**config.mk**
```make
export PLATFORM = asap7
export DESIGN_NAME = seq_mult
export DESIGN_NICKNAME = d
export VERILOG_FILES = /design/src/rtl/seq_mult.sv
export SDC_FILE = /design/constraint.sdc
export NUM_CORES = 1
export LEC_CHECK = 0
export BUFFER_PORTS_ARGS = -buffer_cell BUFx2_ASAP7_75t_R
export CORE_MARGIN = 3
export CORE_UTILIZATION = 35
export CORNER = TC
export CTS_CLUSTER_DIAMETER = 20
export DETAILED_ROUTE_END_ITERATION = 16
export PLACE_DENSITY_LB_ADDON = 0.2
export SYNTH_ARGS = -nofsm -noshare
export SYNTH_HDL_FRONTEND = slang
export SYNTH_SLANG_ARGS = --single-unit
```
**constraint.sdc**
```tcl
# times in ps, capacitances in fF
create_clock -name clk -period 480 [get_ports clk]
set_input_delay 24 -clock clk [delete_from_list [all_inputs] [get_ports clk]]
set_output_delay 24 -clock clk [all_outputs]
set_load 2 [all_outputs]
```
**src/rtl/seq_mult.sv**
```systemverilog
// Sequential shift-add multiplier: WIDTH x WIDTH -> 2*WIDTH, one multiplier bit per clock.
// Define SEQ_MULT_SIGNED_EN for two's-complement operands and product.
module seq_mult #(
   parameter  int WIDTH = 4,
   localparam int CW    = $clog2(WIDTH) + 1
) (
   input  logic                 clk,
   input  logic                 rst,
   input  logic                 start,
   input  logic [WIDTH-1:0]     A,
   input  logic [WIDTH-1:0]     B,
   output logic                 busy,
   output logic                 done,
   output logic [2*WIDTH-1:0]   P
);
   localparam int DW = 2 * WIDTH;

   typedef enum logic [1:0] {IDLE, CALC, DONE} state_t;

   state_t           state;
   logic [WIDTH-1:0] mcand, mplier;
   logic [DW-1:0]    acc, acc_next;
   logic [CW-1:0]    count;
   logic [WIDTH-1:0] a_in, b_in;

`ifdef SEQ_MULT_SIGNED_EN
   logic sign, sign_in;
   // Magnitudes are kept unsigned, so the most-negative value maps to 2^(WIDTH-1).
   assign a_in    = A[WIDTH-1] ? -A : A;
   assign b_in    = B[WIDTH-1] ? -B : B;
   assign sign_in = A[WIDTH-1] ^ B[WIDTH-1];
`else
   assign a_in = A;
   assign b_in = B;
`endif

   always_comb begin
      acc_next = acc;
      if (mplier[0]) acc_next = acc + (DW'(mcand) << count);
   end

   always_ff @(posedge clk) begin
      if (rst) begin
         state  <= IDLE;
         busy   <= 1'b0;
         done   <= 1'b0;
         P      <= '0;
         mcand  <= '0;
         mplier <= '0;
         acc    <= '0;
         count  <= '0;
`ifdef SEQ_MULT_SIGNED_EN
         sign   <= 1'b0;
`endif
      end else begin
         case (state)
            // DONE accepts a new start exactly like IDLE for back-to-back issue.
            IDLE, DONE: begin
               done <= 1'b0;
               if (start) begin
                  mcand  <= a_in;
                  mplier <= b_in;
                  acc    <= '0;
                  count  <= '0;
`ifdef SEQ_MULT_SIGNED_EN
                  sign   <= sign_in;
`endif
                  busy   <= 1'b1;
                  state  <= CALC;
               end else begin
                  state  <= IDLE;
               end
            end
            CALC: begin
               acc    <= acc_next;
               mplier <= mplier >> 1;
               count  <= count + 1'b1;
               if (count == CW'(WIDTH - 1)) begin
`ifdef SEQ_MULT_SIGNED_EN
                  P <= sign ? -acc_next : acc_next;
`else
                  P <= acc_next;
`endif
                  busy  <= 1'b0;
                  done  <= 1'b1;
                  state <= DONE;
               end
            end
            default: state <= IDLE;
         endcase
      end
   end
endmodule

```
* Word level (Yosys, flattened, before mapping) *
Index checks and enable logic that the tools add are counted.
W data, S select, Z words.

word-level totals
  flip-flop bits (word level) = 31

cells by class
  mux-type cells = 15
  reduce and logical (&&, ||, !) cells = 8
  equality and inequality tests = 5
  $add $sub $neg = 2
  shifts and indexed selects = 1

operator list
  kind                   number
  $mux W8                2
  $pmux W8 S2            1
  $add A8 B8 Y8          1
  $pmux W4 S2            1
  $reduce_and A2 Y1      4
  $shl A4 B3 Y8          1
  $pmux W3 S2            1
  $mux W1                4
  $mux W4                1
  $ne A2 B2 Y1 const B   2
  $pmux W1 S2            2
  $pmux W2 S2            1
  $add A3 B1 Y3 const B  1
  $eq A3 B2 Y1 const B   1
  $mux W3                1
  $reduce_and A3 Y1      1
  $eq A2 B1 Y1 const B   1
  $eq A2 B2 Y1 const B   1
  $logic_not A2 Y1       1
  $mux W2                1
  $reduce_bool A2 Y1     1
  $reduce_or A2 Y1       1

* Longest topological paths before layout *
Gate-level depths: netlist of the first run.

  depth in word-level cells = 4
  gate-level depth with buffers = 13
  gate-level depth less buffers = 12

* Worst setup path after synthesis of the first run *
OpenSTA, ideal clock, no wires.

  path kind = register to register
  start = register count[0]
  end = register acc[7]
  clock period less this slack = 435.8 ps
  setup slack = 44.2 ps
  arrival time = 415.4 ps
  stages on the path, launching flop included = 14
  buffers on the path = 2
  cells stage by stage = DFFHQNx1 > BUFx6f > BUFx4f > OA21x2 > AND3x1 > INVx1 > FAx1 > FAx1 > INVx1 > MAJx2 > AOI211x1 > OR5x1 > NAND2x1 > AO221x1

between the ends
  longest elaborated chain between the ends = 4

ends and longest elaborated chain
  element                 RTL line  source
  start, declared         23        logic [CW-1:0] count;
  start signal, assigned  77        count <= count + 1'b1;
  $shl A4 B3 Y8           39        if (mplier[0]) acc_next = acc + (DW'(mcand) << count);
  $add A8 B8 Y8           39
  $mux W8                 39
  $pmux W8 S2             56        case (state)
  end signal, assigned    75        acc <= acc_next;
  end, declared           22        logic [DW-1:0] acc, acc_next;

No other way between the ends.
A chain may end at the register's enable or synchronous reset.

* Worst setup path after layout of the first run *
Same ends and word-level chain as after synthesis.

==> flow_metrics.tcl, run 1 <==
set metrics [dict create \
    status "finished, final reports clean" \
    nNetsFinal 274 \
    cts_max_path_buffers 2 \
    async_flop_share_pct 0 \
    wl_m2_um 277 \
    grt_pass1_wl_um 1020 \
    synth-seq-area-share_pct 29.7 \
    crit_chain "NAND2x1, OA21x2, AND3x1, INVx1, FAx1, FAx1, INVx1, MAJx2, AOI211x1, OR5x1, NAND2x1, AO221x1" \
    yosysMostFrequentCell "INVx1" \
    pin_count 21 \
    ant_nets 0 \
    p_switching_w 0.0000461 \
    power.density_mw_per_mm2 4830 \
    slew_headroom_pct 56.4 \
    synth_area_um2 30.4 \
    cts_tree "done" \
    grt_pass1_vias 2081 \
    dieWidth_um 15.3 \
    track_usage_pct 3.39 \
    final_layout_size_suffix_gt1_share_pct 38.9 \
    drt_iter0_drc 54 \
    setup_violations 0 \
    drc 0 \
    clk_latency_ps 51 \
    multi_input_area_um2 18.5 \
    seqCellArea_um2 9.04 \
    crit_path_top_delay_cell "DFFHQNx1" \
    area.growth.synth_to_final_pct 9.97 \
    ys_types 43 \
    cts_made_buffers 5 \
    netSwitchingFraction_pct 28.6 \
    worst_setup_path_end_kind "register" \
    yosysWarningCount 1 \
    io_buffer_count 20 \
    arrival_ps 486 \
    dr_wl_m3_um 291 \
    cp.required_ps 519 \
    htreeDepth 2 \
    worst_setup_path_start_kind "register" \
    internal-power_w 0.000115 \
    peakVddDrop_v 0.00135 \
    power_frac_seq_pct 50.4 \
    dr_wl_m4_um 63 \
    worstSetupPathType "reg2reg" \
    rsz0062_at_grt "false" \
    dpl.hpwl_um 500 \
    cts_root_buf "BUFx2" \
    placed_area_um2 32.7 \
    crit_fanout 6 \
    ys_seq_elements 31 \
    rows 33 \
    ys_top_cells_by_count "INVx1, DFFHQNx1, OA21x2" \
    design_area_um2 33.4 \
    hold_viol 0 \
    p_comb_share_pct 19.0 \
    die_h_um 15.3 \
    cp_slowest_stage_delay_ps 75 \
    viasPerCell 6.67 \
    start_util_pct 36.8 \
    dr.pass1.iters 3 \
    synthTopCellsByArea "DFFHQNx1, OA21x2, AND2x2, NAND2x1, INVx1" \
    yosys_most_used_dff "DFFHQNx1" \
    skew_ps 5.28 \
    fmax_ghz 2.24 \
    cts.sinks 31 \
    synthesis.nets 257 \
    fillers 434 \
    power_leakage_nw 29.9 \
    final.min_clock_period_ps 446 \
    antenna_cells 0 \
    clkTransAtPathRegs_ps 31 \
    vias 2188 \
    drv_slew 0 \
    grt-ovfl-total 0 \
    worstMarginPinSlew_ps 140 \
    gp_congestion 0.548 \
    grt_max_degree 20 \
    fin_ws_ps 33.8 \
    hold_slack_ps 6.93 \
    syn_area_per_cell_um2 0.125 \
    max-cap-violations 0 \
    wl_per_cell_um 1.95 \
    yosys.area.top_type "DFFHQNx1" \
    synth_cells 244 \
    hp-class "in2reg" \
    final.period_utilization_pct 93.0 \
    synth_top_area_share_pct 29.7 \
    dp_slack_ps 35.4 \
    dieArea_um2 235 \
    wirelength_um 639 \
    clkPwrFrac_pct 30.6 \
    fin_setup_tns_ps 0 \
    core_um2 82.8 \
]
==> kinds of logic (layout without fill, tap and decap cells) <==
| kind of cell | after synthesis | after routing | share of synthesized area (%) |
|---|---|---|---|
| compound gates | 72 | 72 | 30.4 |
| buf+inv | 47 | 65 | 9.40 |
| fa+ha+maj | 5 | 5 | 2.68 |
| flops | 31 | 31 | 29.7 |
| simple gates | 84 | 84 | 25.2 |
| xor+xnor | 5 | 5 | 2.64 |
==> state kept, by name (all words and copies together) (netlist names) <==
signal / flops
busy: 1
P: 8
state: 2
count: 3
mcand: 4
done: 1
acc: 8
mplier: 4
==> power groups by stage <==
stage	clock [W]	sequential, W	combinational (W)
6_report	0.0000494	0.0000814	0.0000307
5_1_grt	0.0000525	0.0000816	0.0000324
4_1_cts	0.0000501	0.0000814	0.0000308
3_5_place_dp	0	0.0000847	0.0000306
3_3_place_gp	0	0.0000847	0.0000307
2_1_floorplan	0	0.0000836	0.0000283
==> metal layers <==
layer	vias up	share of wire [%]	GRT usage, %
M1	892	-	-
M2	1220	43	7.43
M3	66	46	6.51
M4	10	9.9	1.93
M5	0	1.1	0.569
M6	0	0	0
M7	-	0	0
==> final timing paths <==
| path | start | to | slack [ps] | depth (start not counted) |
|---|---|---|---|---|
| max reg2reg | count[0]$_SDFFE_PP0P_ | acc[7]$_SDFFE_PP0P_ | 34 | 12 |
| min | B[3] | mplier[3]$_SDFFE_PP0P_ | 7 | 3 |
| min reg2reg | P[0]$_SDFFE_PP0P_ | P[0]$_SDFFE_PP0P_ | 52 | 1 |
| max | count[0]$_SDFFE_PP0P_ | acc[7]$_SDFFE_PP0P_ | 34 | 12 |
==> stage by stage <==
step / cells / util (%) / power, W
3_5_place_dp: 319 / 39.5 / 0.000115
5_1_grt: 328 / 40.4 / 0.000166
2_1_floorplan: 244 / - / 0.000112
6_report: 328 / 40.4 / 0.000161
4_1_cts: 328 / 40.4 / 0.000162
3_3_place_gp: 319 / 39.5 / 0.000115
==> worst max-delay path: cells and delay by family, from the launching register on <==
| kind | cells | cell delay [ps] |
|---|---|---|
| buffers and inverters | 2 | 40 |
| AO/OA/AOI/OAI | 3 | 75 |
| flip-flops | 1 | 75 |
| AND/OR/NAND/NOR | 4 | 124 |
| adder cells (fa/ha/maj) | 3 | 120 |
==> placed cells by master, fill, tap and decap left out, types with 8 or more instances in the layout <==
cell and instances:
INVx1 32, AND2x2 18, AO32x1 8, BUFx2 28, NOR2x1 11, AND3x1 15, OA21x2 20, NAND2x1 17
DFFHQNx1 31
==> area by class of cell <==
class	instances	share of cell area, %
well taps	66	5.75
inverters	33	4.36
repair buffers	24	5.36
clock buffers	8	2.14
multi-input cells	166	55.4
flip-flops and latches	31	27.0
==> timing repair <==
item,in CTS,in global routing
setup buffers,0,0
hold buffers,1,0
gates resized for setup,0,0
endpoints found under the hold margin,2,0
Power figures use the tool's default switching activity.
==> run 2: changes to the inputs <==
--- a/config.mk
+++ b/config.mk
@@ -6,10 +6,12 @@
 export NUM_CORES = 1
 export LEC_CHECK = 0
 export BUFFER_PORTS_ARGS = -buffer_cell BUFx2_ASAP7_75t_R
+export CELL_PAD_IN_SITES_DETAIL_PLACEMENT = 0
+export CELL_PAD_IN_SITES_GLOBAL_PLACEMENT = 1
 export CORE_MARGIN = 3
 export CORE_UTILIZATION = 35
 export CORNER = TC
-export CTS_CLUSTER_DIAMETER = 20
+export CTS_CLUSTER_DIAMETER = 40
 export DETAILED_ROUTE_END_ITERATION = 16
 export PLACE_DENSITY_LB_ADDON = 0.2
 export SYNTH_ARGS = -nofsm -noshare
==> flow_metrics.tcl, run 2 (synthesis gave the netlist of run 1 again) <==
set metrics [dict create \
    status "finished, final reports clean" \
    vias 2158 \
    drt_iter0_drc 18 \
    area.growth.synth_to_final_pct 9.88 \
    cts_hold_buf 0 \
    gp_congestion 0.539 \
    final.period_utilization_pct 93.1 \
    pin_count 21 \
    setup_violations 0 \
    worst_setup_path_start_kind "register" \
    power_leakage_nw 29.9 \
    crit_chain "NAND2x1, OA21x2, AND3x1, INVx1, FAx1, FAx1, INVx1, MAJx2, AOI211x1, OR5x1, NAND2x1, AO221x1" \
    cts_made_buffers 5 \
    cts_max_path_buffers 2 \
    r2r-start "count[0]$_SDFFE_PP0P_" \
    grt_max_degree 20 \
    die_h_um 15.3 \
    fin_setup_tns_ps 0 \
    slew_headroom_pct 55.2 \
    worstRegToRegCells 12 \
    grt-ovfl-total 0 \
    io_buffer_count 20 \
    timing.rr.end "acc[7]$_SDFFE_PP0P_" \
    whs_endpoint "state[0]$_SDFFE_PP0P_" \
    hp-class "in2reg" \
    power.density_mw_per_mm2 4770 \
    dieWidth_um 15.3 \
    final.min_clock_period_ps 447 \
    cp.required_ps 519 \
    post-cts-setup-buffer-count 0 \
    grt_pass1_vias 2064 \
    rows 33 \
    htreeDepth 2 \
    grt_pass1_wl_um 1040 \
    fin_cells 328 \
    crit_fanout 6 \
    clk_latency_ps 51 \
    rrSetupSlack_ps 33 \
    path_buf_inv 2 \
    core_um2 82.8 \
    dp_cells 320 \
    arrival_ps 486 \
    worst_setup_path_end_kind "register" \
    dieArea_um2 235 \
    post_cts_resized 0 \
    final_cell_mix "INVx1, DFFHQNx1, BUFx2" \
    rsz0062_at_grt "false" \
    peakVddDrop_v 0.00140 \
    cts.sinks 31 \
    hold_viol 0 \
    track_usage_pct 3.47 \
    worstSetupPathType "reg2reg" \
    final_common_cell "INVx1" \
    ant_nets 0 \
    worstMarginPinSlew_ps 143 \
    fmax_ghz 2.24 \
    top_regs "P x8, acc x8" \
    path_depth 12 \
    holdPathStages 2 \
    cts_root_buf "BUFx2" \
    viasPerCell 6.58 \
    final_layout_size_suffix_gt1_share_pct 38.9 \
    drc 0 \
    antenna_cells 0 \
    wl_per_cell_um 2.03 \
    start_util_pct 36.8 \
    cts_tree "done" \
    cp_slowest_stage_delay_ps 75 \
    dpl.hpwl_um 522 \
    clkTransAtPathRegs_ps 30 \
    crit_path_top_delay_cell "DFFHQNx1" \
    dr.pass1.iters 2 \
    skew_ps 4.57 \
    nNetsFinal 274 \
    hold_start "rst" \
    drv_slew 0 \
    max-cap-violations 0 \
    crit_family "simple AND/OR/NAND/NOR gates" \
    wirelength_um 665 \
]
-- run 2: cell types whose count changed in the layout (fill, tap and decap cells not counted) --
cell | previous run | this run
BUFx10 | 1 | 0
BUFx2 | 28 | 26
BUFx3 | 3 | 4
BUFx4f | 0 | 2
-- run 2: how the worst max path moves through the flow --
stage	start	end	slack [ps]
4_1_cts	count[0]$_SDFFE_PP0P_	acc[7]$_SDFFE_PP0P_	32
2_1_floorplan	count[0]$_SDFFE_PP0P_	acc[7]$_SDFFE_PP0P_	44
6_report	count[0]$_SDFFE_PP0P_	acc[7]$_SDFFE_PP0P_	33
3_3_place_gp	count[0]$_SDFFE_PP0P_	acc[7]$_SDFFE_PP0P_	40
5_1_grt	count[0]$_SDFFE_PP0P_	acc[7]$_SDFFE_PP0P_	18
3_5_place_dp	count[0]$_SDFFE_PP0P_	acc[7]$_SDFFE_PP0P_	33
-- run 2: power by group --
group	leakage (nW)	switching (W)	internal [W]	total, W
Clock	0.682	0.0000267	0.0000202	0.0000469
Combinational	22.4	0.0000175	0.0000133	0.0000309
Sequential	6.86	0.00000268	0.0000788	0.0000815
-- run 2: per-stage QoR --
step           utilization (%)  hold slack (ps)  instance area, um^2  worst slack [ps]  power (W)
2_1_floorplan                -             48.7                 30.4              44.2   0.000112
3_3_place_gp              39.6             51.8                 32.7              40.2   0.000116
3_5_place_dp              39.6             52.9                 32.7              33.0   0.000116
4_1_cts                   40.4             1.21                 33.4              32.5   0.000160
5_1_grt                   40.4            0.572                 33.4              17.6   0.000164
6_report                  40.4            0.748                 33.4              33.2   0.000159
-- run 2: area by class of cell --
| cell class | instances | area (um^2) |
|---|---|---|
| multi-input cells | 166 | 18.5 |
| clock buffers | 8 | 0.671 |
| fillers | 448 | 49.3 |
| well taps | 66 | 1.92 |
| repair buffers | 24 | 1.81 |
| flip-flops and latches | 31 | 9.04 |
| inverters | 33 | 1.46 |
-- run 2: metal layers --
metal	global-route usage, %	wire (um)	up-vias	share of wire, %
M7	0	0	-	0
M2	7.48	290	1206	44
M1	-	-	892	-
M5	0.655	10	0	1.5
M4	1.66	45	10	6.8
M6	0	0	0	0
M3	6.97	317	50	48
==> run 3: changes to the inputs <==
--- a/config.mk
+++ b/config.mk
@@ -5,7 +5,7 @@
 export SDC_FILE = /design/constraint.sdc
 export NUM_CORES = 1
 export LEC_CHECK = 0
-export BUFFER_PORTS_ARGS = -buffer_cell BUFx2_ASAP7_75t_R
+export BUFFER_PORTS_ARGS = -buffer_cell BUFx4_ASAP7_75t_R
 export CELL_PAD_IN_SITES_DETAIL_PLACEMENT = 0
 export CELL_PAD_IN_SITES_GLOBAL_PLACEMENT = 1
 export CORE_MARGIN = 3
@@ -14,6 +14,7 @@
 export CTS_CLUSTER_DIAMETER = 40
 export DETAILED_ROUTE_END_ITERATION = 16
 export PLACE_DENSITY_LB_ADDON = 0.2
+export SLEW_MARGIN = 25
 export SYNTH_ARGS = -nofsm -noshare
 export SYNTH_HDL_FRONTEND = slang
 export SYNTH_SLANG_ARGS = --single-unit
==> flow_metrics.tcl, run 3 (synthesis gave the netlist of run 1 again) <==
set metrics [dict create \
    cts.sinks 31 \
    crit_path_top_delay_cell "DFFHQNx1" \
    die_h_um 15.3 \
    final_cell_mix "INVx1, DFFHQNx1, OA21x2, BUFx4, AND2x2" \
    design_area_um2 34.4 \
    dr.pass1.iters 3 \
    cts_tree "done" \
    crit_chain "NAND2x1, OA21x2, AND3x1, INVx1, FAx1, FAx1, INVx1, MAJx2, AOI211x1, OR5x1, NAND2x1, AO221x1" \
    drv_slew 0 \
    dieArea_um2 235 \
    start_util_pct 36.8 \
    io_buffer_count 20 \
    fin_cells 328 \
    crit_fanout 6 \
    cts_hold_buf 1 \
    fillers 447 \
    power.density_mw_per_mm2 5150 \
    top_usage_layer "M2" \
    final_common_cell "INVx1" \
    arrival_ps 489 \
    grt_use_m3_pct 6.88 \
    power_leakage_nw 32.0 \
    fmax_ghz 2.22 \
    clk_latency_ps 52 \
    dpl.hpwl_um 509 \
    drt_iter0_drc 11 \
    hold_viol 0 \
    status "finished, final reports clean" \
    dp_cells 319 \
    worstMarginPinSlew_ps 141 \
    drc 0 \
    viasPerCell 6.50 \
    gp_congestion 0.542 \
    cts_max_path_buffers 2 \
    fin_setup_tns_ps 0 \
    cp_slowest_stage_delay_ps 78 \
    grt_max_degree 20 \
    ant_nets 0 \
    htreeDepth 2 \
    post_cts_resized 0 \
    wl_per_cell_um 1.98 \
    final.min_clock_period_ps 450 \
    nNetsFinal 274 \
    placed_area_um2 33.3 \
    area.growth.synth_to_final_pct 12.9 \
    cts_root_buf "BUFx2" \
    final_layout_size_suffix_gt1_share_pct 38.9 \
    track_usage_pct 3.42 \
    rows 33 \
    hp-class "in2reg" \
    skew_ps 5.32 \
    top_regs "P x8, acc x8" \
    worst_setup_path_end_kind "register" \
    max-cap-violations 0 \
    post-cts-setup-buffer-count 0 \
    rsz0062_at_grt "false" \
    grt-ovfl-total 0 \
    worst_setup_path_start_kind "register" \
    cp.required_ps 519 \
    antenna_cells 0 \
    core_um2 82.8 \
    slew_headroom_pct 55.8 \
    grt_use_m4_pct 1.76 \
    worstSetupPathType "reg2reg" \
    grt_pass1_wl_um 1020 \
    peakVddDrop_v 0.00140 \
    use_m2_pct 7.09 \
    pin_count 21 \
    cts_made_buffers 5 \
    dieWidth_um 15.3 \
    final.period_utilization_pct 93.8 \
    vias 2133 \
    clkTransAtPathRegs_ps 33 \
    setup_violations 0 \
    wirelength_um 650 \
    grt_pass1_vias 2081 \
]
run 3: cell count changes in the layout (fill, tap and decap cells not counted):
cell | previous run | this run
BUFx2 | 26 | 6
BUFx10 | 0 | 3
BUFx4 | 0 | 20
BUFx4f | 2 | 0
BUFx3 | 4 | 2
BUFx6f | 0 | 1
run 3: critical path: cells and delay by family, from the launching register on:
| kind | cells | cell delay, ps |
|---|---|---|
| AND/OR/NAND/NOR | 4 | 124 |
| adder cells (fa/ha/maj) | 3 | 119 |
| flip-flops | 1 | 78 |
| AO/OA/AOI/OAI | 3 | 76 |
| buffers and inverters | 2 | 40 |
run 3: final timing paths:
| kind | start | end | slack [ps] | depth (start not counted) |
|---|---|---|---|---|
| setup / recovery | count[0]$_SDFFE_PP0P_ | acc[7]$_SDFFE_PP0P_ | 30 | 12 |
| hold / removal | rst | state[0]$_SDFFE_PP0P_ | 10 | 3 |
| setup reg to reg | count[0]$_SDFFE_PP0P_ | acc[7]$_SDFFE_PP0P_ | 30 | 12 |
| hold reg to reg | P[1]$_SDFFE_PP0P_ | P[1]$_SDFFE_PP0P_ | 51 | 1 |
run 3: area by class of cell:
class                      instances  area, um^2  area share, %
clock buffer                       8       0.977           2.84
inverter                          33        1.46           4.24
multi-input combinational        166        18.5           53.9
sequential                        31        9.04           26.3
tap                               66        1.92           5.60
timing repair buffer              24        2.43           7.09
run 3: power breakdown:
part | switching [W] | leakage [nW] | internal (W)
Combinational | 0.0000174 | 23.9 | 0.0000143
Sequential | 0.00000262 | 6.86 | 0.0000788
Clock | 0.0000272 | 1.26 | 0.0000366
run 3: layer usage:
layer | share of wire, % | routed length, um
M7 | 0 | 0
M6 | 0 | 0
M5 | 2.0 | 13
M4 | 7.7 | 50
M3 | 48 | 315
M2 | 42 | 271
run 3: per-stage QoR:
| stage | total power (W) | hold slack (ps) | setup WS, ps | util, % |
|---|---|---|---|---|
| after floorplan | 0.000112 | 48.7 | 44.2 | - |
| after global placement | 0.000117 | 51.9 | 36.1 | 40.2 |
| after detailed placement | 0.000117 | 52.1 | 28.9 | 40.2 |
| after CTS | 0.000179 | 9.13 | 29.0 | 41.5 |
| after global routing | 0.000182 | 6.40 | 14.3 | 41.5 |
| final | 0.000177 | 10.2 | 29.6 | 41.5 |
